$ cat src/rtl/seq_chunk_adder_pkg.sv
// Shared definitions for the chunked add/subtract unit: FSM state encoding
// and the sizing rule for the chunk counter.
package seq_chunk_adder_pkg;

    typedef enum logic [1:0] {
        ST_IDLE = 2'd0,
        ST_CALC = 2'd1,
        ST_DONE = 2'd2
    } state_t;

    // A one-chunk configuration still needs a 1-bit counter to exist.
    function automatic int cnt_width(input int nchunk);
        return (nchunk > 1) ? $clog2(nchunk) : 1;
    endfunction

endpackage

$ cat src/rtl/seq_chunk_adder_cpa.sv
// Combinational W-bit ripple-carry adder, time-multiplexed across the chunks
// of a wider operand; c_msb exposes the carry into the top bit for overflow.
module cpa_chunk #(
    parameter int W = 4
) (
    input  logic [W-1:0] x,
    input  logic [W-1:0] y,
    input  logic         ci,
    output logic [W-1:0] sum,
    output logic         co,
    output logic         c_msb
);

    logic [W:0] c;

    assign c[0] = ci;

    for (genvar i = 0; i < W; i++) begin : g_bit
        assign sum[i]   = x[i] ^ y[i] ^ c[i];
        assign c[i + 1] = (x[i] & y[i]) | (c[i] & (x[i] ^ y[i]));
    end

    assign co    = c[W];
    assign c_msb = c[W-1];

endmodule

$ cat src/rtl/seq_chunk_adder.sv
// Multi-cycle add/subtract: CHUNK bits per clock through one shared ripple
// adder, with a start/busy/done handshake and registered carry/overflow flags.
module seq_chunk_adder
    import seq_chunk_adder_pkg::*;
#(
    parameter int WIDTH = 16,
    parameter int CHUNK = 4
) (
    input  logic             clk,
    input  logic             rst_n,
    input  logic             start,
    input  logic             sub,
    input  logic [WIDTH-1:0] a,
    input  logic [WIDTH-1:0] b,
    input  logic             cin,
    output logic [WIDTH-1:0] s,
    output logic             cout,
    output logic             ovf,
    output logic             busy,
    output logic             done
);

    localparam int NCHUNK = WIDTH / CHUNK;
    localparam int CW     = cnt_width(NCHUNK);

    state_t state, next_state;

    logic [WIDTH-1:0] a_q, b_q;
    logic             carry;
    logic [CW-1:0]    cnt;
    logic             last;
    logic [CHUNK-1:0] sum;
    logic             co, c_msb;

    // Operands shift right each cycle so the adder always sees the low chunk.
    cpa_chunk #(.W(CHUNK)) u_cpa (
        .x    (a_q[CHUNK-1:0]),
        .y    (b_q[CHUNK-1:0]),
        .ci   (carry),
        .sum  (sum),
        .co   (co),
        .c_msb(c_msb)
    );

    assign last = (cnt == CW'(NCHUNK - 1));
    assign busy = (state == ST_CALC);
    assign done = (state == ST_DONE);

    always_ff @(posedge clk) begin
        if (!rst_n) state <= ST_IDLE;
        else        state <= next_state;
    end

    always_comb begin
        next_state = state;
        case (state)
            ST_IDLE: if (start) next_state = ST_CALC;
            ST_CALC: if (last)  next_state = ST_DONE;
            ST_DONE: next_state = ST_IDLE;
            default: next_state = ST_IDLE;
        endcase
    end

    // Subtraction is folded in at acceptance: B is inverted and carry forced to 1.
    always_ff @(posedge clk) begin
        if (!rst_n) begin
            a_q   <= '0;
            b_q   <= '0;
            carry <= 1'b0;
            cnt   <= '0;
            s     <= '0;
            cout  <= 1'b0;
            ovf   <= 1'b0;
        end else begin
            case (state)
                ST_IDLE: begin
                    if (start) begin
                        a_q   <= a;
                        b_q   <= sub ? ~b : b;
                        carry <= sub ? 1'b1 : cin;
                        cnt   <= '0;
                    end
                end
                ST_CALC: begin
                    a_q   <= a_q >> CHUNK;
                    b_q   <= b_q >> CHUNK;
                    carry <= co;
                    cnt   <= cnt + CW'(1);
                    for (int i = 0; i < NCHUNK; i++) begin
                        if (cnt == CW'(i)) s[i*CHUNK +: CHUNK] <= sum;
                    end
                    if (last) begin
                        cout <= co;
                        ovf  <= c_msb ^ co;
                    end
                end
                default: ;
            endcase
        end
    end

endmodule
$ cat config.mk
export PLATFORM = ihp-sg13g2
export DESIGN_NAME = seq_chunk_adder
export DESIGN_NICKNAME = d
export VERILOG_FILES = /design/src/rtl/seq_chunk_adder_pkg.sv /design/src/rtl/seq_chunk_adder_cpa.sv /design/src/rtl/seq_chunk_adder.sv
export SDC_FILE = /design/constraint.sdc
export NUM_CORES = 1
export LEC_CHECK = 0
export BUFFER_PORTS_ARGS = -buffer_cell sg13g2_buf_2
export CAP_MARGIN = 40
export CORE_ASPECT_RATIO = 1.75
export CORE_UTILIZATION = 39
export CTS_CLUSTER_DIAMETER = 150
export DETAILED_ROUTE_END_ITERATION = 6
export GPL_ROUTABILITY_DRIVEN = 1
export PLACE_DENSITY_LB_ADDON = 0.05
export SYNTH_ARGS = -nofsm -noshare
export SYNTH_HDL_FRONTEND = slang
export SYNTH_SLANG_ARGS = --single-unit
$ cat constraint.sdc
create_clock -name clk -period 1.2 [get_ports clk]
set_input_delay 0.12 -clock clk [delete_from_list [all_inputs] [get_ports clk]]
set_output_delay 0.12 -clock clk [all_outputs]
set_load 0.01 [all_outputs]
$ cat ihp-sg13g2_excerpts/config.mk
# From ihp-sg13g2/config.mk (excerpt)
# A value set with ?= is a default, which the design's own settings replace.
export DONT_USE_CELLS += \
sg13g2_lgcp_1 \
sg13g2_sighold \
sg13g2_slgcp_1 \
sg13g2_dfrbp_2
export IO_PLACER_V ?= Metal2
export IO_PLACER_H ?= Metal3
export MIN_ROUTING_LAYER    ?= Metal2
export MAX_ROUTING_LAYER    ?= Metal5
$ cat ihp-sg13g2_excerpts/tech.lef
# From ihp-sg13g2/lef/sg13g2_tech.lef (excerpt)
LAYER Metal2
  TYPE ROUTING ;
  DIRECTION VERTICAL ;
  PITCH 0.48 ;
  WIDTH 0.20 ;
END Metal2
LAYER Metal3
  TYPE ROUTING ;
  DIRECTION HORIZONTAL ;
  PITCH 0.42 ;
  WIDTH 0.20 ;
END Metal3
LAYER Metal4
  TYPE ROUTING ;
  DIRECTION VERTICAL ;
  PITCH 0.48 ;
  WIDTH 0.20 ;
END Metal4
LAYER Metal5
  TYPE ROUTING ;
  DIRECTION HORIZONTAL ;
  PITCH 0.42 ;
  WIDTH 0.20 ;
END Metal5
# From ihp-sg13g2/lef/sg13g2_stdcell.lef (excerpt)
SITE CoreSite
  CLASS CORE ;
  SIZE 0.48 BY 3.78 ;
END CoreSite
$ cat ihp-sg13g2_excerpts/setRC.tcl
# From ihp-sg13g2/setRC.tcl (excerpt)
# Resistance in kohm and capacitance in pF, per um of wire. Final timing uses extracted values instead.
set_layer_rc -layer Metal2 -resistance 2.53519E-03 -capacitance 1.69121E-04
set_layer_rc -layer Metal3 -resistance 1.54329E-03 -capacitance 1.82832E-04
set_layer_rc -layer Metal4 -resistance 6.31424E-04 -capacitance 1.66454E-04
set_layer_rc -layer Metal5 -resistance 6.84051E-04 -capacitance 8.57431E-05
set_wire_rc -signal -resistance 2.07259E-03 -capacitance 1.73072E-04
set_wire_rc -clock -resistance 2.48603E-03 -capacitance 1.44812E-04
$ cat ihp-sg13g2_excerpts/cells.lib
/* Excerpt of the cell library that the flow read, with its values unchanged. Cells: for some kinds
   of gate, the type with the most total area after synthesis of run 1. Some cells of the worst
   setup path after layout of run 1 are included. Some of that path's arcs have their delay table,
   with only the index points near the path's slews and loads. Of an arc's conditions, only those
   that set its delay on the path are kept. The other tables are samples, cut to their first index
   points. Other cells, attributes and tables are omitted. */
/* ihp-sg13g2/lib/sg13g2_stdcell_typ_1p20V_25C.lib */
library (sg13g2_stdcell_typ_1p20V_25C) {
  delay_model : table_lookup;
  capacitive_load_unit (1,pf);
  leakage_power_unit : "1pW";
  time_unit : "1ns";
  voltage_unit : "1V";
  nom_temperature : 25;
  nom_voltage : 1.2;
  operating_conditions (sg13g2_stdcell_typ_1p20V_25C) {
    process : 1;
    temperature : 25;
    voltage : 1.2;
  }
  power_lut_template (POWER_7x7ds1) {
    variable_1 : input_transition_time;
    variable_2 : total_output_net_capacitance;
  }
  lu_table_template (TIMING_DELAY_7x7ds1) {
    variable_1 : input_net_transition;
    variable_2 : total_output_net_capacitance;
  }
  power_lut_template (passive_POWER_7x1ds1) {
    variable_1 : input_transition_time;
  }
  cell (sg13g2_a21oi_1) {
    area : 9.072;
    cell_leakage_power : 114.477;
    pin (Y) {
      direction : "output";
      function : "!((A1*A2)+B1)";
      timing () {
        related_pin : "A2";
        timing_sense : negative_unate;
        timing_type : combinational;
        cell_rise (TIMING_DELAY_7x7ds1) {
          index_1 ("0.0966, 0.174, 0.3294");
          index_2 ("0.001, 0.0234, 0.039");
          values ( \
            "0.0831245, 0.219637, 0.310125", \
            "0.100136, 0.247476, 0.338835", \
            "0.12236, 0.296557, 0.393826" \
          );
        }
      }
      internal_power () {
        related_pin : "B1";
        rise_power (POWER_7x7ds1) {
          index_1 ("0.0186, 0.0966");
          index_2 ("0.001, 0.0234, 0.039");
          values ( \
            "0.00220478, 0.00264468, 0.0026041", \
            "0.00214634, 0.00240001, 0.00244723" \
          );
        }
      }
    }
    pin (A1) {
      direction : "input";
      capacitance : 0.00301392;
    }
    pin (A2) {
      direction : "input";
      capacitance : 0.00304949;
    }
    pin (B1) {
      direction : "input";
      capacitance : 0.00287829;
    }
  }
  cell (sg13g2_a21oi_2) {
    area : 14.5152;
    pin (Y) {
      direction : "output";
      function : "!((A1*A2)+B1)";
      timing () {
        related_pin : "A2";
        timing_sense : negative_unate;
        timing_type : combinational;
        cell_fall (TIMING_DELAY_7x7ds1) {
          index_1 ("0.174, 0.3294");
          index_2 ("0.001, 0.0468");
          values ( \
            "0.0866366, 0.20758", \
            "0.11129, 0.26087" \
          );
        }
      }
    }
    pin (A1) {
      direction : "input";
      capacitance : 0.00581304;
    }
    pin (A2) {
      direction : "input";
      capacitance : 0.00608028;
    }
    pin (B1) {
      direction : "input";
      capacitance : 0.00564011;
    }
  }
  cell (sg13g2_a221oi_1) {
    area : 14.5152;
    pin (Y) {
      direction : "output";
      function : "!((A1*A2)+(B1*B2)+C1)";
      timing () {
        related_pin : "A1";
        timing_sense : negative_unate;
        timing_type : combinational;
        when : "(A2 * B1 * !B2 * !C1)";
        cell_rise (TIMING_DELAY_7x7ds1) {
          index_1 ("0.0186, 0.0966");
          index_2 ("0.001, 0.0234");
          values ( \
            "0.10679, 0.30735", \
            "0.135137, 0.3378" \
          );
        }
      }
    }
    pin (A1) {
      direction : "input";
      capacitance : 0.00296655;
    }
    pin (A2) {
      direction : "input";
      capacitance : 0.00300247;
    }
    pin (B1) {
      direction : "input";
      capacitance : 0.00292453;
    }
    pin (B2) {
      direction : "input";
      capacitance : 0.00302059;
    }
    pin (C1) {
      direction : "input";
      capacitance : 0.0028559;
    }
  }
  cell (sg13g2_dfrbpq_1) {
    area : 48.9888;
    cell_leakage_power : 510.516;
    pin (Q) {
      direction : "output";
      function : "IQ";
      timing () {
        related_pin : "CLK";
        timing_sense : non_unate;
        timing_type : rising_edge;
        cell_fall (TIMING_DELAY_7x7ds1) {
          index_1 ("0.0186, 0.0966, 0.174");
          index_2 ("0.001, 0.0234");
          values ( \
            "0.154285, 0.209118", \
            "0.191894, 0.246853", \
            "0.217177, 0.272107" \
          );
        }
      }
    }
    pin (CLK) {
      direction : "input";
      capacitance : 0.00276968;
      internal_power () {
        rise_power (passive_POWER_7x1ds1) {
          index_1 ("0.0186, 0.0966");
          values ( \
            "0.0110468, 0.0106605" \
          );
        }
      }
    }
    pin (D) {
      direction : "input";
      capacitance : 0.00141962;
    }
    pin (RESET_B) {
      direction : "input";
      capacitance : 0.00508666;
    }
    ff (IQ,IQN) {
      clear : "RESET_B'";
      clocked_on : "CLK";
      next_state : "D";
    }
  }
  cell (sg13g2_nand3_1) {
    area : 9.072;
    pin (Y) {
      direction : "output";
      function : "!(A*B*C)";
      timing () {
        related_pin : "B";
        timing_sense : negative_unate;
        timing_type : combinational;
        cell_fall (TIMING_DELAY_7x7ds1) {
          index_1 ("0.0186, 0.0966, 0.174, 0.3294");
          index_2 ("0.001, 0.0234");
          values ( \
            "0.0533148, 0.188643", \
            "0.0793009, 0.223065", \
            "0.0964369, 0.254611", \
            "0.119542, 0.308527" \
          );
        }
      }
    }
    pin (A) {
      direction : "input";
      capacitance : 0.00287977;
    }
    pin (B) {
      direction : "input";
      capacitance : 0.00300949;
    }
    pin (C) {
      direction : "input";
      capacitance : 0.00297917;
    }
  }
  cell (sg13g2_nor2b_1) {
    area : 9.072;
    cell_leakage_power : 130.258;
    pin (Y) {
      direction : "output";
      function : "!(A+!B_N)";
    }
    pin (A) {
      direction : "input";
      capacitance : 0.00292348;
    }
    pin (B_N) {
      direction : "input";
      capacitance : 0.00226593;
    }
  }
  cell (sg13g2_o21ai_1) {
    area : 9.072;
    pin (Y) {
      direction : "output";
      function : "!((A1+A2)*B1)";
      timing () {
        related_pin : "A1";
        timing_sense : negative_unate;
        timing_type : combinational;
        cell_rise (TIMING_DELAY_7x7ds1) {
          index_1 ("0.0186, 0.0966");
          index_2 ("0.001, 0.0234, 0.039");
          values ( \
            "0.0668415, 0.223627, 0.330984", \
            "0.0953483, 0.256032, 0.363672" \
          );
        }
      }
    }
    pin (A1) {
      direction : "input";
      capacitance : 0.00337155;
    }
    pin (A2) {
      direction : "input";
      capacitance : 0.0033406;
    }
    pin (B1) {
      direction : "input";
      capacitance : 0.00320963;
    }
  }
  cell (sg13g2_xnor2_1) {
    area : 14.5152;
    cell_leakage_power : 194.767;
    pin (Y) {
      direction : "output";
      function : "!(A^B)";
    }
    pin (A) {
      direction : "input";
      capacitance : 0.00562179;
    }
    pin (B) {
      direction : "input";
      capacitance : 0.00508831;
    }
  }
}
# Yosys cells after proc, flatten, opt, wreduce, memory -nomap -nowiden
# Cells that the tools add are included.
[classes]
addsub = 1
n_eq_ne = 7
mux = 13
bitwise_logic = 22
n_reduce_logical = 9
[ops]
columns = ["op", "n"]
rows = [
  ["$pmux W16 S2", 2],
  ["$mux W16", 3],
  ["$not A16 Y16", 1],
  ["$reduce_and A2 Y1", 6],
  ["$xor A1 B1 Y1", 9],
  ["$and A1 B1 Y1", 8],
  ["$pmux W2 S2", 2],
  ["$eq A2 B2 Y1 const B", 3],
  ["$mux W2", 3],
  ["$eq A2 B1 Y1 const B", 2],
  ["$logic_not A2 Y1", 2],
  ["$or A1 B1 Y1", 4],
  ["$add A2 B1 Y2 const B", 1],
  ["$mux W1", 2],
  ["$ne A2 B1 Y1 const B", 1],
  ["$ne A2 B2 Y1 const B", 1],
  ["$pmux W1 S2", 1],
  ["$reduce_bool A2 Y1", 1],
]
[totals]
register_bits = 55
input_bits = 37
out_inout_bits = 20
wordCells = 63

# Depth between registers and ports, before layout
# Gate-level depths: netlist of run 1.
[depth]
ltp_word = 10
mapped_depth = 8

# Modules after synthesis
# A second synthesis of run 1 with hierarchy kept.
[unflattened]
cells_unflattened = 308
hier_area_um2 = 5203.1
[modules_own_cells]
columns = ["mod", "instances", "cells_per_inst", "area_per_inst_um2", "seq_area_each_um2"]
rows = [
  ["seq_chunk_adder", 1, 277, 4872.9, 2694.4],
  ["cpa_chunk", 1, 31, 330.1, 0.0],
]

# Worst setup path after synthesis of run 1
# No wires, ideal clock.
[synth_timing]
path_type = "register -> register"
start = "register a_q[0]"
end = "register ovf"
setup_time_ns = 0.124
arrival_ns = 0.893
required_time_ns = 1.076
path_slack_ns = 0.183
stages_incl_launch_ff = 6
n_path_buf = 0
synth_period_minus_slack_ns = 1.017
cell_sequence = "dfrbpq_1 o21ai_1 a21oi_1 nor2_1 mux2_2 a21oi_1"
[synth_via]
elab_chain_len = 10
word_cells_on_any_way = 11
classes_between = "11 x bitwise"
[synth_rtl]
columns = ["element", "line", "rtl"]
rows = [
  ["start, declared", "seq_chunk_adder.sv:28", "logic [WIDTH-1:0] a_q, b_q;"],
  ["start signal, assigned", "seq_chunk_adder.sv:85", "a_q <= a_q >> CHUNK;"],
  ["$xor A1 B1 Y1", "seq_chunk_adder_cpa.sv:20", "assign c[i + 1] = (x[i] & y[i]) | (c[i] & (x[i] ^ y[i]));"],
  ["$and A1 B1 Y1", "seq_chunk_adder_cpa.sv:20", ""],
  ["$or A1 B1 Y1 (*)", "seq_chunk_adder_cpa.sv:20", ""],
  ["$and A1 B1 Y1 (*)", "seq_chunk_adder_cpa.sv:20", ""],
  ["$or A1 B1 Y1 (*)", "seq_chunk_adder_cpa.sv:20", ""],
  ["$and A1 B1 Y1 (*)", "seq_chunk_adder_cpa.sv:20", ""],
  ["$or A1 B1 Y1 (*)", "seq_chunk_adder_cpa.sv:20", ""],
  ["$and A1 B1 Y1", "seq_chunk_adder_cpa.sv:20", ""],
  ["$or A1 B1 Y1", "seq_chunk_adder_cpa.sv:20", ""],
  ["$xor A1 B1 Y1 (*)", "seq_chunk_adder.sv:94", "ovf <= c_msb ^ co;"],
  ["end signal, assigned", "seq_chunk_adder.sv:94", ""],
  ["end, declared", "seq_chunk_adder.sv:18", "output logic ovf,"],
]
# Every way passes the cells marked *; elsewhere a longest branch is shown, timed or not.
# A chain may end at the register's enable or synchronous reset.

# Final worst setup path of run 1
[layout_timing]
start = "register a_q[0]"
end = "register s[15]"
[layout_via]
elab_chain_len = 8
word_cells_on_any_way = 9
classes_between = "9 x bitwise"
[layout_rtl]
columns = ["element", "line", "rtl"]
rows = [
  ["$xor A1 B1 Y1", "seq_chunk_adder_cpa.sv:20", ""],
  ["$and A1 B1 Y1", "seq_chunk_adder_cpa.sv:20", ""],
  ["$or A1 B1 Y1 (*)", "seq_chunk_adder_cpa.sv:20", ""],
  ["$and A1 B1 Y1 (*)", "seq_chunk_adder_cpa.sv:20", ""],
  ["$or A1 B1 Y1 (*)", "seq_chunk_adder_cpa.sv:20", ""],
  ["$and A1 B1 Y1 (*)", "seq_chunk_adder_cpa.sv:20", ""],
  ["$or A1 B1 Y1 (*)", "seq_chunk_adder_cpa.sv:20", ""],
  ["$xor A1 B1 Y1 (*)", "seq_chunk_adder_cpa.sv:19", "assign sum[i] = x[i] ^ y[i] ^ c[i];"],
  ["end signal, assigned by index", "seq_chunk_adder.sv:90", "if (cnt == CW'(i)) s[i*CHUNK +: CHUNK] <= sum;"],
  ["end, declared", "seq_chunk_adder.sv:16", "output logic [WIDTH-1:0] s,"],
]
# Marks and branches as above.

# Cells and area after synthesis of run 1, for the excerpt's cell types
[synth_cell_usage]
columns = ["cell_type", "n", "area_um2"]
rows = [
  ["dfrbpq_1", 55, 2694.4],
  ["a21oi_1", 41, 372.0],
  ["nor2b_1", 34, 308.4],
  ["xnor2_1", 19, 275.8],
  ["a221oi_1", 15, 217.7],
  ["o21ai_1", 16, 145.2],
  ["nand3_1", 2, 18.1],
  ["a21oi_2", 1, 14.5],
  ["other types (18)", 133, 1208.1],
  ["all cells", 316, 5254.2],
]

# Slew, load and delay along the final worst setup path of run 1
# Extracted parasitics: loads include the wires, and delays are computed at the effective capacitance, not at the whole load.
[layout_launch]
path_type = "register -> register"
launch_clock_arrival_ns = 0.1785
[layout_arcs]
columns = ["cell_type", "pins", "edges", "wire_delay_in_ns", "input_slew_ns", "fanout", "output_load_pF", "arc_delay_ns"]
rows = [
  ["dfrbpq_1", "CLK to Q", "rise to fall", 0.0000, 0.0318, 3, 0.0122, 0.1879],
  ["o21ai_1", "A1 to Y", "fall to rise", 0.0000, 0.0456, 4, 0.0198, 0.2091],
  ["a21oi_2", "A2 to Y", "rise to fall", 0.0003, 0.2221, 3, 0.0112, 0.1230],
  ["a221oi_1", "A1 to Y", "fall to rise", 0.0000, 0.0728, 1, 0.0047, 0.1598],
  ["nand3_1", "B to Y", "rise to fall", 0.0000, 0.1293, 4, 0.0185, 0.2037],
  ["a21oi_1", "A2 to Y", "fall to rise", 0.0002, 0.1784, 1, 0.0021, 0.1082],
]
[layout_path_end]
arrival_ns = 1.1708
required_time_ns = 1.2527
path_slack_ns = 0.0819

==> impl_metrics.ini, run 1 <==
[critical_path]
worstPathRequired_ns = 1.25
startpoint_type = register
r2r-end = s[15]$_SDFFE_PN0P_
r2r-start = a_q[0]$_SDFFE_PN0P_
slowest_stage = o21ai_1
path_max_fanout = 4
cp_slowest_stage_delay_ns = 0.21
endpoint_kind = register
path_buf_inv = 0
critical_path_depth = 5
r2r_cells = 5
r2r_slack_ns = 0.08
worstPathArrival_ns = 1.17
critical_path_class = reg2reg
critPathTopFamily = compound AO/OA/AOI/OAI gates
path_cells = o21ai_1 -> a21oi_2 -> a221oi_1 -> nand3_1 -> a21oi_1

[clock_network]
insertion_delay_ns = 0.18
clk_pin_slew_ns = 0.03
htree_num_levels = 3
cts_tree = built
clock_sinks = 55
cts_buffer_depth = 2
cts_buffers = 9
cts_hold_buffers = 0
root_buffer = buf_8

[place]
dp_hpwl_um = 8080
post-place-ws_ns = 0.0207
io_buffers = 56
gp_congestion = 0.485

[layout]
drive_above_1_share_pct = 17.5
seqCellArea_um2 = 2690
syn2layout_area_growth_pct = 25.4
final_nets = 500
n_fill_cell = 818
antenna_cells = 0
multi_input_area_um2 = 2350

[logic_synthesis]
yosysWarnings = 1
ys.flop_type = dfrbpq_1
ys_seq_area_share_pct = 51.3
syn_area_per_cell_um2 = 16.6
syn_area_um2 = 5250
synth_seq_cells = 55
synth_cell_type_count = 26
synthCells = 316

[timing]
maxSlewHeadroom_pct = 91.1
period_needed_ns = 1.12
setup_viol = 0
fin_crit_sh_pct = 93.2
drv_fanout = 0
final.setup.worst_slack_ns = 0.0819
hold_viol = 0
holdWs_ns = 0.125
tns_ns = 0
drv_slew = 0
grt_setup_unrepaired = false
fmax_ghz = 0.894
finClkSkew_ns = 0.00357
worstMarginPinSlew_ns = 0.222

[run_status]
status = finished clean

[drt]
drtIter0Drc = 72
totalWireLength_um = 9990
final_antenna_net_count = 0
wl_metal3_um = 3860
wl_metal4_um = 285
drc = 0
vias = 2396
wl_per_cell_um = 21.6
dr.pass1.iters = 4
vias_per_cell = 5.19
wl_metal2_um = 5840

[global_route]
antenna_found_initial = 0
grt_usage_pct = 6.28
grt_overflow = 0
grt_pass1_wl_um = 16100
grt_max_degree = 9
grt_pass1_vias = 2497

[floorplanning]
nWellTaps = 0
die_y_um = 189
ios = 57
die_x_um = 123
fp.coreArea_um2 = 13200
initial_utilization_pct = 39.8
die_area_um2 = 23100
rows = 40

[job]
drv_cap = 0

[power]
max-vdd-ir-drop_v = 0.00564
powerDensity_nw_per_um2 = 623
power.leakage_nw = 436

[min_path]
holdPathEnd = s[6]$_SDFFE_PN0P_
hp-class = in2reg
min_path_cells = 3
hold_start = rst_n
report_power, final:
part	total, W	internal, W	switching [W]
Sequential	0.00264	0.00260	0.0000377
Clock	0.00100	0.000555	0.000445
Combinational	0.000463	0.000210	0.000254
Total	0.00410	0.00337	0.000736
stage by stage:
stage,std cells,utilization [%],total power [W],cell area (µm²)
after floorplan,370,-,0.00296,5650
final,462,49.9,0.00410,6590
after global placement,451,48.1,0.00312,6350
after detailed placement,451,48.1,0.00313,6350
after CTS,461,49.7,0.00413,6570
after global routing,462,49.9,0.00426,6590
cells by family after synthesis:
family	Yosys count	share of synthesized area, %
mux	9	3.14
buf+inv	28	3.94
simple gates	116	18.5
other cells	1	0.138
xor+xnor	23	6.35
compound gates	84	16.6
flops	55	51.3
area by class of cell:
type                            instances  area share [%]
Sequential cell                        55            40.9
Multi-Input combinational cell        232            35.7
Timing Repair Buffer                  104            13.5
Tie cell                               55            6.06
Clock buffer                            9            3.22
Inverter                                6           0.578
Clock inverter                          1          0.0826
per-layer routing:
layer	GRT usage, %	share of wire (%)
Metal5	0	0
Metal4	0.101	2.9
Metal3	8.50	39
Metal2	17.8	58
registers in the layout, summed over array words and instances (netlist names):
signal and flops:
a_q 16, b_q 16, s 16, cnt 2, state 2, carry 1, cout 1, ovf 1
worst max path at each step:
| stage | start | end | slack (ns) |
|---|---|---|---|
| after detailed placement | state[0]$_SDFFE_PN0P_ | a_q[0]$_SDFFE_PN0P_ | 0.02 |
| after CTS | state[0]$_SDFFE_PN0P_ | a_q[0]$_SDFFE_PN0P_ | 0.01 |
| after global placement | state[0]$_SDFFE_PN0P_ | a_q[0]$_SDFFE_PN0P_ | 0.03 |
| after floorplan | a_q[0]$_SDFFE_PN0P_ | ovf$_SDFFE_PN0P_ | 0.18 |
| after global routing | a_q[0]$_SDFFE_PN0P_ | s[7]$_SDFFE_PN0P_ | 0.005 |
| final | a_q[0]$_SDFFE_PN0P_ | s[15]$_SDFFE_PN0P_ | 0.08 |
cells in the final DEF, fill, tap and decap left out, types with 15 or more instances in the layout:
cell type and count:
buf_1 39, dfrbpq_1 55, a21oi_1 41, tiehi 55, buf_2 64, nand2_1 32, a221oi_1 15, nor2_1 24
o21ai_1 16, and2_1 16, xnor2_1 19, nor2b_1 34
synthesized netlist by cell type, types with 2 or more instances:
library cell  number  area share (%)
dfrbpq_1          55              51
a21oi_1           41             7.1
nor2b_1           34             5.9
nand2_1           32             4.4
nor2_1            24             3.3
xnor2_1           19             5.2
and2_1            16             2.8
o21ai_1           16             2.8
a221oi_1          15             4.1
buf_1             15             2.1
a22oi_1            8             1.7
mux2_1             8             2.8
buf_2              7             1.2
inv_1              5            0.52
xor2_1             4             1.1
a21o_1             3            0.73
nand2b_1           2            0.35
nand3_1            2            0.35
nor3_2             2            0.62
or2_1              2            0.35
what timing repair did:
| action | in CTS | in global routing |
|---|---|---|
| setup endpoints to repair | 0 | 23 |
| hold endpoints to repair | 0 | 0 |
| setup buffers | 0 | 1 |
| gates resized for setup | 0 | 3 |
worst reg2reg max path: cells and delay by family (launching register included):
kind            cells  stage delay (ns)
compound gates      4             0.60
simple gates        1             0.20
flops               1             0.19
Note: power is estimated with default switching activity, not from simulation.
==> run 2, diff against run 1 <==
--- a/config.mk
+++ b/config.mk
@@ -12,7 +12,7 @@
 export CTS_CLUSTER_DIAMETER = 150
 export DETAILED_ROUTE_END_ITERATION = 6
 export GPL_ROUTABILITY_DRIVEN = 1
-export PLACE_DENSITY_LB_ADDON = 0.05
+export PLACE_DENSITY_LB_ADDON = 0.3
 export SYNTH_ARGS = -nofsm -noshare
 export SYNTH_HDL_FRONTEND = slang
 export SYNTH_SLANG_ARGS = --single-unit
==> run 2 against run 1 <==
Net effect: setup slack improved by 0.038 ns; fmax rose by 3.5%; sequential share of layout area up 0.22 points; via count grew 0.63%; non-clock buffer count is 4 lower; die area unchanged; clock power barely moved; final cell count is 0.87% lower; critical endpoint is now s[7]$_SDFFE_PN0P_; largest power group unchanged; highest routed layer unchanged.
==> impl_metrics.ini, run 2 (synthesis results as in run 1) <==
[global_route]
antenna_found_initial = 0
grt_usage_pct = 6.33
grt_overflow = 0
grt_pass1_wl_um = 16200
grt_pass1_vias = 2474
grt_max_degree = 9

[layout]
layout_commonest_cell = buf_2
final_cell_mix = buf_2 (64), dfrbpq_1 (55), tiehi (55)
antenna_cells = 0
final_nets = 496
n_fill_cell = 809
drive_above_1_share_pct = 17.9
reg.largest.list = a_q x16, b_q x16, s x16
syn2layout_area_growth_pct = 24.7

[drt]
drc = 0
vias_per_cell = 5.26
vias = 2411
wl_per_cell_um = 22.0
totalWireLength_um = 10100
final_antenna_net_count = 0
drtIter0Drc = 145
dr.pass1.iters = 4

[clock_network]
insertion_delay_ns = 0.18
clock_sinks = 55
cts_buffers = 9
cts_hold_buffers = 0
clk_pin_slew_ns = 0.03
cts_tree = built
htree_num_levels = 3
root_buffer = buf_8
cts_buffer_depth = 2

[floorplanning]
ios = 57
die_x_um = 123
nWellTaps = 0
die_y_um = 189
fp.coreArea_um2 = 13200
initial_utilization_pct = 39.8
die_area_um2 = 23100
rows = 40

[timing]
period_needed_ns = 1.08
worstMarginPinSlew_ns = 0.210
drv_slew = 0
grt_setup_unrepaired = false
setup_viol = 0
tns_ns = 0
finClkSkew_ns = 0.00499
final.setup.worst_slack_ns = 0.120
maxSlewHeadroom_pct = 91.6
fmax_ghz = 0.926
drv_fanout = 0
hold_viol = 0
fin_crit_sh_pct = 90.0

[place]
dp_hpwl_um = 8150
io_buffers = 56
gp_congestion = 0.488
post-place-ws_ns = 0.0599

[job]
drv_cap = 0

[critical_path]
critical_path_class = reg2reg
r2r-start = a_q[0]$_SDFFE_PN0P_
r2r-end = s[7]$_SDFFE_PN0P_
r2r_cells = 7
startpoint_type = register
worstPathRequired_ns = 1.25
endpoint_kind = register
path_max_fanout = 6
r2r_slack_ns = 0.12
worstPathArrival_ns = 1.13

[power]
max-vdd-ir-drop_v = 0.00533
powerDensity_nw_per_um2 = 625
power.leakage_nw = 441

[run_status]
status = finished clean

[min_path]
holdPathEnd = a_q[13]$_SDFFE_PN0P_
hp-class = in2reg
hold_start = a[13]
min_path_cells = 3
==> run 2: stage by stage <==
step | hold slack [ns] | area (µm²) | cells | power (W) | util, %
final | 0.139 | 6550 | 458 | 0.00409 | 49.6
after global routing | 0.130 | 6550 | 458 | 0.00426 | 49.6
after CTS | 0.124 | 6520 | 456 | 0.00412 | 49.3
after detailed placement | 0.299 | 6300 | 446 | 0.00311 | 47.7
after global placement | 0.292 | 6300 | 446 | 0.00310 | 47.7
after floorplan | 0.248 | 5650 | 370 | 0.00296 | -
==> run 2: what timing repair did <==
action                     in CTS  in global routing
setup endpoints to repair       0                 16
resized for setup               0                  3
setup buffers                   0                  2
hold endpoints to repair        0                  0
==> run 2: worst max-delay path by stage <==
stage                     startpoint  cells past startpoint  slack, ns           endpoint
2_1_floorplan    a_q[0]$_SDFFE_PN0P_                      5       0.18   ovf$_SDFFE_PN0P_
3_3_place_gp     a_q[0]$_SDFFE_PN0P_                      5       0.09  s[7]$_SDFFE_PN0P_
3_5_place_dp     a_q[0]$_SDFFE_PN0P_                      5       0.06  s[7]$_SDFFE_PN0P_
4_1_cts        state[0]$_SDFFE_PN0P_                      5       0.02               busy
5_1_grt        state[0]$_SDFFE_PN0P_                      5       0.02               busy
6_report         a_q[0]$_SDFFE_PN0P_                      7       0.12  s[7]$_SDFFE_PN0P_
==> run 2: layout make-up <==
class	instances	area, µm²	share of cell area (%)
clock buffer	9	212	3.24
clock inverter	1	5.44	0.0831
inverter	6	34.5	0.526
multi-input combinational	232	2350	35.9
sequential	55	2690	41.1
tie	55	399	6.09
timing repair buffer	100	856	13.1
==> run 2: where the power goes <==
group | switching [W] | internal (W)
clock | 0.000442 | 0.000555
sequential | 0.0000426 | 0.00260
combinational | 0.000248 | 0.000205
==> run 2: critical path: stages, from the launching register on <==
cell and delay, ns:
dfrbpq_1 0.21, o21ai_1 0.12, buf_2 0.12, a21oi_2 0.07, a221oi_1 0.15, nand3_1 0.10, buf_4 0.10, a21oi_1 0.07
==> run 2: per-layer routing <==
layer / routed length, µm / share of wire [%] / GRT usage [%]
Metal2: 6000 / 59 / 18.4
Metal3: 3770 / 37 / 8.29
Metal4: 334 / 3.3 / 0
Metal5: 0 / 0 / 0
==> run 3, diff against run 2 <==
--- a/config.mk
+++ b/config.mk
@@ -5,11 +5,11 @@
 export SDC_FILE = /design/constraint.sdc
 export NUM_CORES = 1
 export LEC_CHECK = 0
+export ABC_AREA = 1
 export BUFFER_PORTS_ARGS = -buffer_cell sg13g2_buf_2
 export CAP_MARGIN = 40
 export CORE_ASPECT_RATIO = 1.75
 export CORE_UTILIZATION = 39
-export CTS_CLUSTER_DIAMETER = 150
 export DETAILED_ROUTE_END_ITERATION = 6
 export GPL_ROUTABILITY_DRIVEN = 1
 export PLACE_DENSITY_LB_ADDON = 0.3
==> run 3 against run 2 <==
Net effect: final area is 7.0% lower; via count down 6.6%; largest cell class unchanged; highest routed layer unchanged; power fell by 1.5%; core utilization is 0.88 points higher.
==> impl_metrics.ini, run 3 <==
[floorplanning]
die_x_um = 119
nWellTaps = 0
die_area_um2 = 21800
die_y_um = 183
fp.coreArea_um2 = 12100
rows = 38
ios = 57
initial_utilization_pct = 40.3

[logic_synthesis]
ys.flop_type = dfrbpq_1
synthMuxAreaShare_pct = 0
synthTopCellsByArea = dfrbpq_1 (55%), a21oi_1 (11%), o21ai_1 (6.3%)
synth.top_cell.area_share_pct = 55.4
syn_area_um2 = 4870
yosysWarnings = 1
synthCells = 288
yosysMostFrequentCell = a21oi_1
syn_area_per_cell_um2 = 16.9
synth_seq_cells = 55
synth_common_cells = a21oi_1 (60), dfrbpq_1 (55), o21ai_1 (34), nand2_1 (28), nor2b_1 (19)
ys_seq_area_share_pct = 55.4
synth_xor_area_share_pct = 6.26
synth_cell_type_count = 20
synth-simple-area-share_pct = 12.5
synth_compound_area_share_pct = 21.4
synth_comb_area_leader = compound AO/OA/AOI/OAI gates
yosysTopAreaCell = dfrbpq_1

[drt]
vias_per_cell = 5.36
final_antenna_net_count = 0
drc = 0
drtIter0Drc = 129
dr.pass1.iters = 4
vias = 2252
totalWireLength_um = 9060
wl_per_cell_um = 21.6

[run_status]
status = finished clean

[timing]
period_needed_ns = 1.05
grt_setup_unrepaired = false
tns_ns = 0
drv_slew = 0
setup_viol = 0
drv_fanout = 0
worstMarginPinSlew_ns = 0.238
finClkSkew_ns = 0.00297
maxSlewHeadroom_pct = 90.5
fin_crit_sh_pct = 87.4
holdWs_ns = 0.151
hold_viol = 0
fmax_ghz = 0.953

[clock_network]
postCtsSetupBuffers = 0
root_buffer = buf_8
insertion_delay_ns = 0.17
clock_sinks = 55
htree_num_levels = 3
cts_tree = built
cts_buffers = 9
cts_buffer_depth = 2
clk_pin_slew_ns = 0.03

[power]
powerDensity_nw_per_um2 = 662
power.leakage_nw = 400
max-vdd-ir-drop_v = 0.00378

[critical_path]
worstPathRequired_ns = 1.24
r2r-end = s[7]$_SDFFE_PN0P_
critical_path_class = reg2reg
cp_slowest_stage_delay_ns = 0.21
endpoint_kind = register
slowest_stage = dfrbpq_1
crit_top_cell = nand2_2
startpoint_type = register
worstPathArrival_ns = 1.09
path_cells = nor2_2 -> o21ai_1 -> nand2_1 -> nand2_2 -> nand2_2 -> nand2_2 -> xor2_1 -> a21oi_1
cp-startpoint = b_q[0]$_SDFFE_PN0P_
path_max_fanout = 4
r2r_slack_ns = 0.15
r2r-start = b_q[0]$_SDFFE_PN0P_
r2r_cells = 8

[global_route]
grt_usage_pct = 6.10
grt_pass1_vias = 2301
grt_max_degree = 9
grt_overflow = 0
antenna_found_initial = 0
grt_pass1_wl_um = 14700

[layout]
finalNonFillerCells = 420
final_nets = 458
drive_above_1_share_pct = 21.4
n_fill_cell = 720
antenna_cells = 0
syn2layout_area_growth_pct = 25.2
reg.largest.list = a_q x16, b_q x16, s x16
layout_commonest_cell = buf_2
final_cell_mix = buf_2 (69), a21oi_1 (60), dfrbpq_1 (55), tiehi (55), o21ai_1 (34)

[place]
dp_cells = 410
gp_congestion = 0.497
io_buffers = 56
dp_hpwl_um = 7430

[min_path]
min_path_cells = 3
holdPathEnd = a_q[12]$_SDFFE_PN0P_
hold_start = a[12]
hp-class = in2reg

[job]
drv_cap = 0
-- run 3: area by class of cell --
class	instances	area, µm²	area share [%]
Clock buffer	9	212	3.48
Inverter	11	63.5	1.04
Timing Repair Buffer	86	766	12.6
Clock inverter	1	5.44	0.0893
Sequential cell	55	2690	44.2
Multi-Input combinational cell	203	1950	32.0
Tie cell	55	399	6.55
-- run 3: cells by family after synthesis --
logic type             count (synthesis)
XOR/XNOR                              21
other                                  1
AND/OR/NAND/NOR                       72
buffers and inverters                 29
flip-flops                            55
AO/OA/AOI/OAI                        110
-- run 3: worst max-delay path by stage --
| stage | end | slack [ns] | cells past startpoint |
|---|---|---|---|
| after floorplan | s[7]$_SDFFE_PN0P_ | 0.29 | 8 |
| after global placement | s[11]$_SDFFE_PN0P_ | 0.18 | 8 |
| after detailed placement | s[7]$_SDFFE_PN0P_ | 0.15 | 8 |
| after CTS | busy | 0.1 | 5 |
| after global routing | a_q[5]$_SDFFE_PN0P_ | 0.02 | 6 |
| final | s[7]$_SDFFE_PN0P_ | 0.15 | 8 |
-- run 3: worst max-delay path: cells and delay by family, from the launching register on --
kind            cells  cell delay (ns)
compound gates      2             0.24
simple gates        5             0.28
xor+xnor            1             0.19
flops               1             0.21
-- run 3: stage by stage --
step	worst slack [ns]	cell area, µm²	power (W)	util (%)
after floorplan	0.292	5260	0.00293	-
after global placement	0.180	5870	0.00307	48.7
after detailed placement	0.150	5870	0.00308	48.7
after CTS	0.0970	6090	0.00405	50.5
after global routing	0.0212	6090	0.00419	50.5
final	0.151	6090	0.00403	50.5
-- run 3: power by group --
| group | total (W) | internal, W | switching [W] |
|---|---|---|---|
| registers | 0.00266 | 0.00262 | 0.0000454 |
| logic | 0.000395 | 0.000163 | 0.000232 |
| clock network | 0.000974 | 0.000554 | 0.000420 |
-- run 3: what timing repair did --
item | in CTS | in global routing
resized for setup | 0 | 2
hold endpoints to repair | 0 | 0
endpoints found under the setup margin | 0 | 2
hold buffers | 0 | 0
-- run 3: metal layers --
layer / routed length (µm) / vias up / track usage (%) / part of all wire [%]
Metal1: - / 1239 / - / -
Metal2: 5620 / 990 / 17.4 / 62
Metal3: 3360 / 23 / 8.06 / 37
Metal4: 78 / 0 / 0 / 0.86
Metal5: 0 / - / 0 / 0
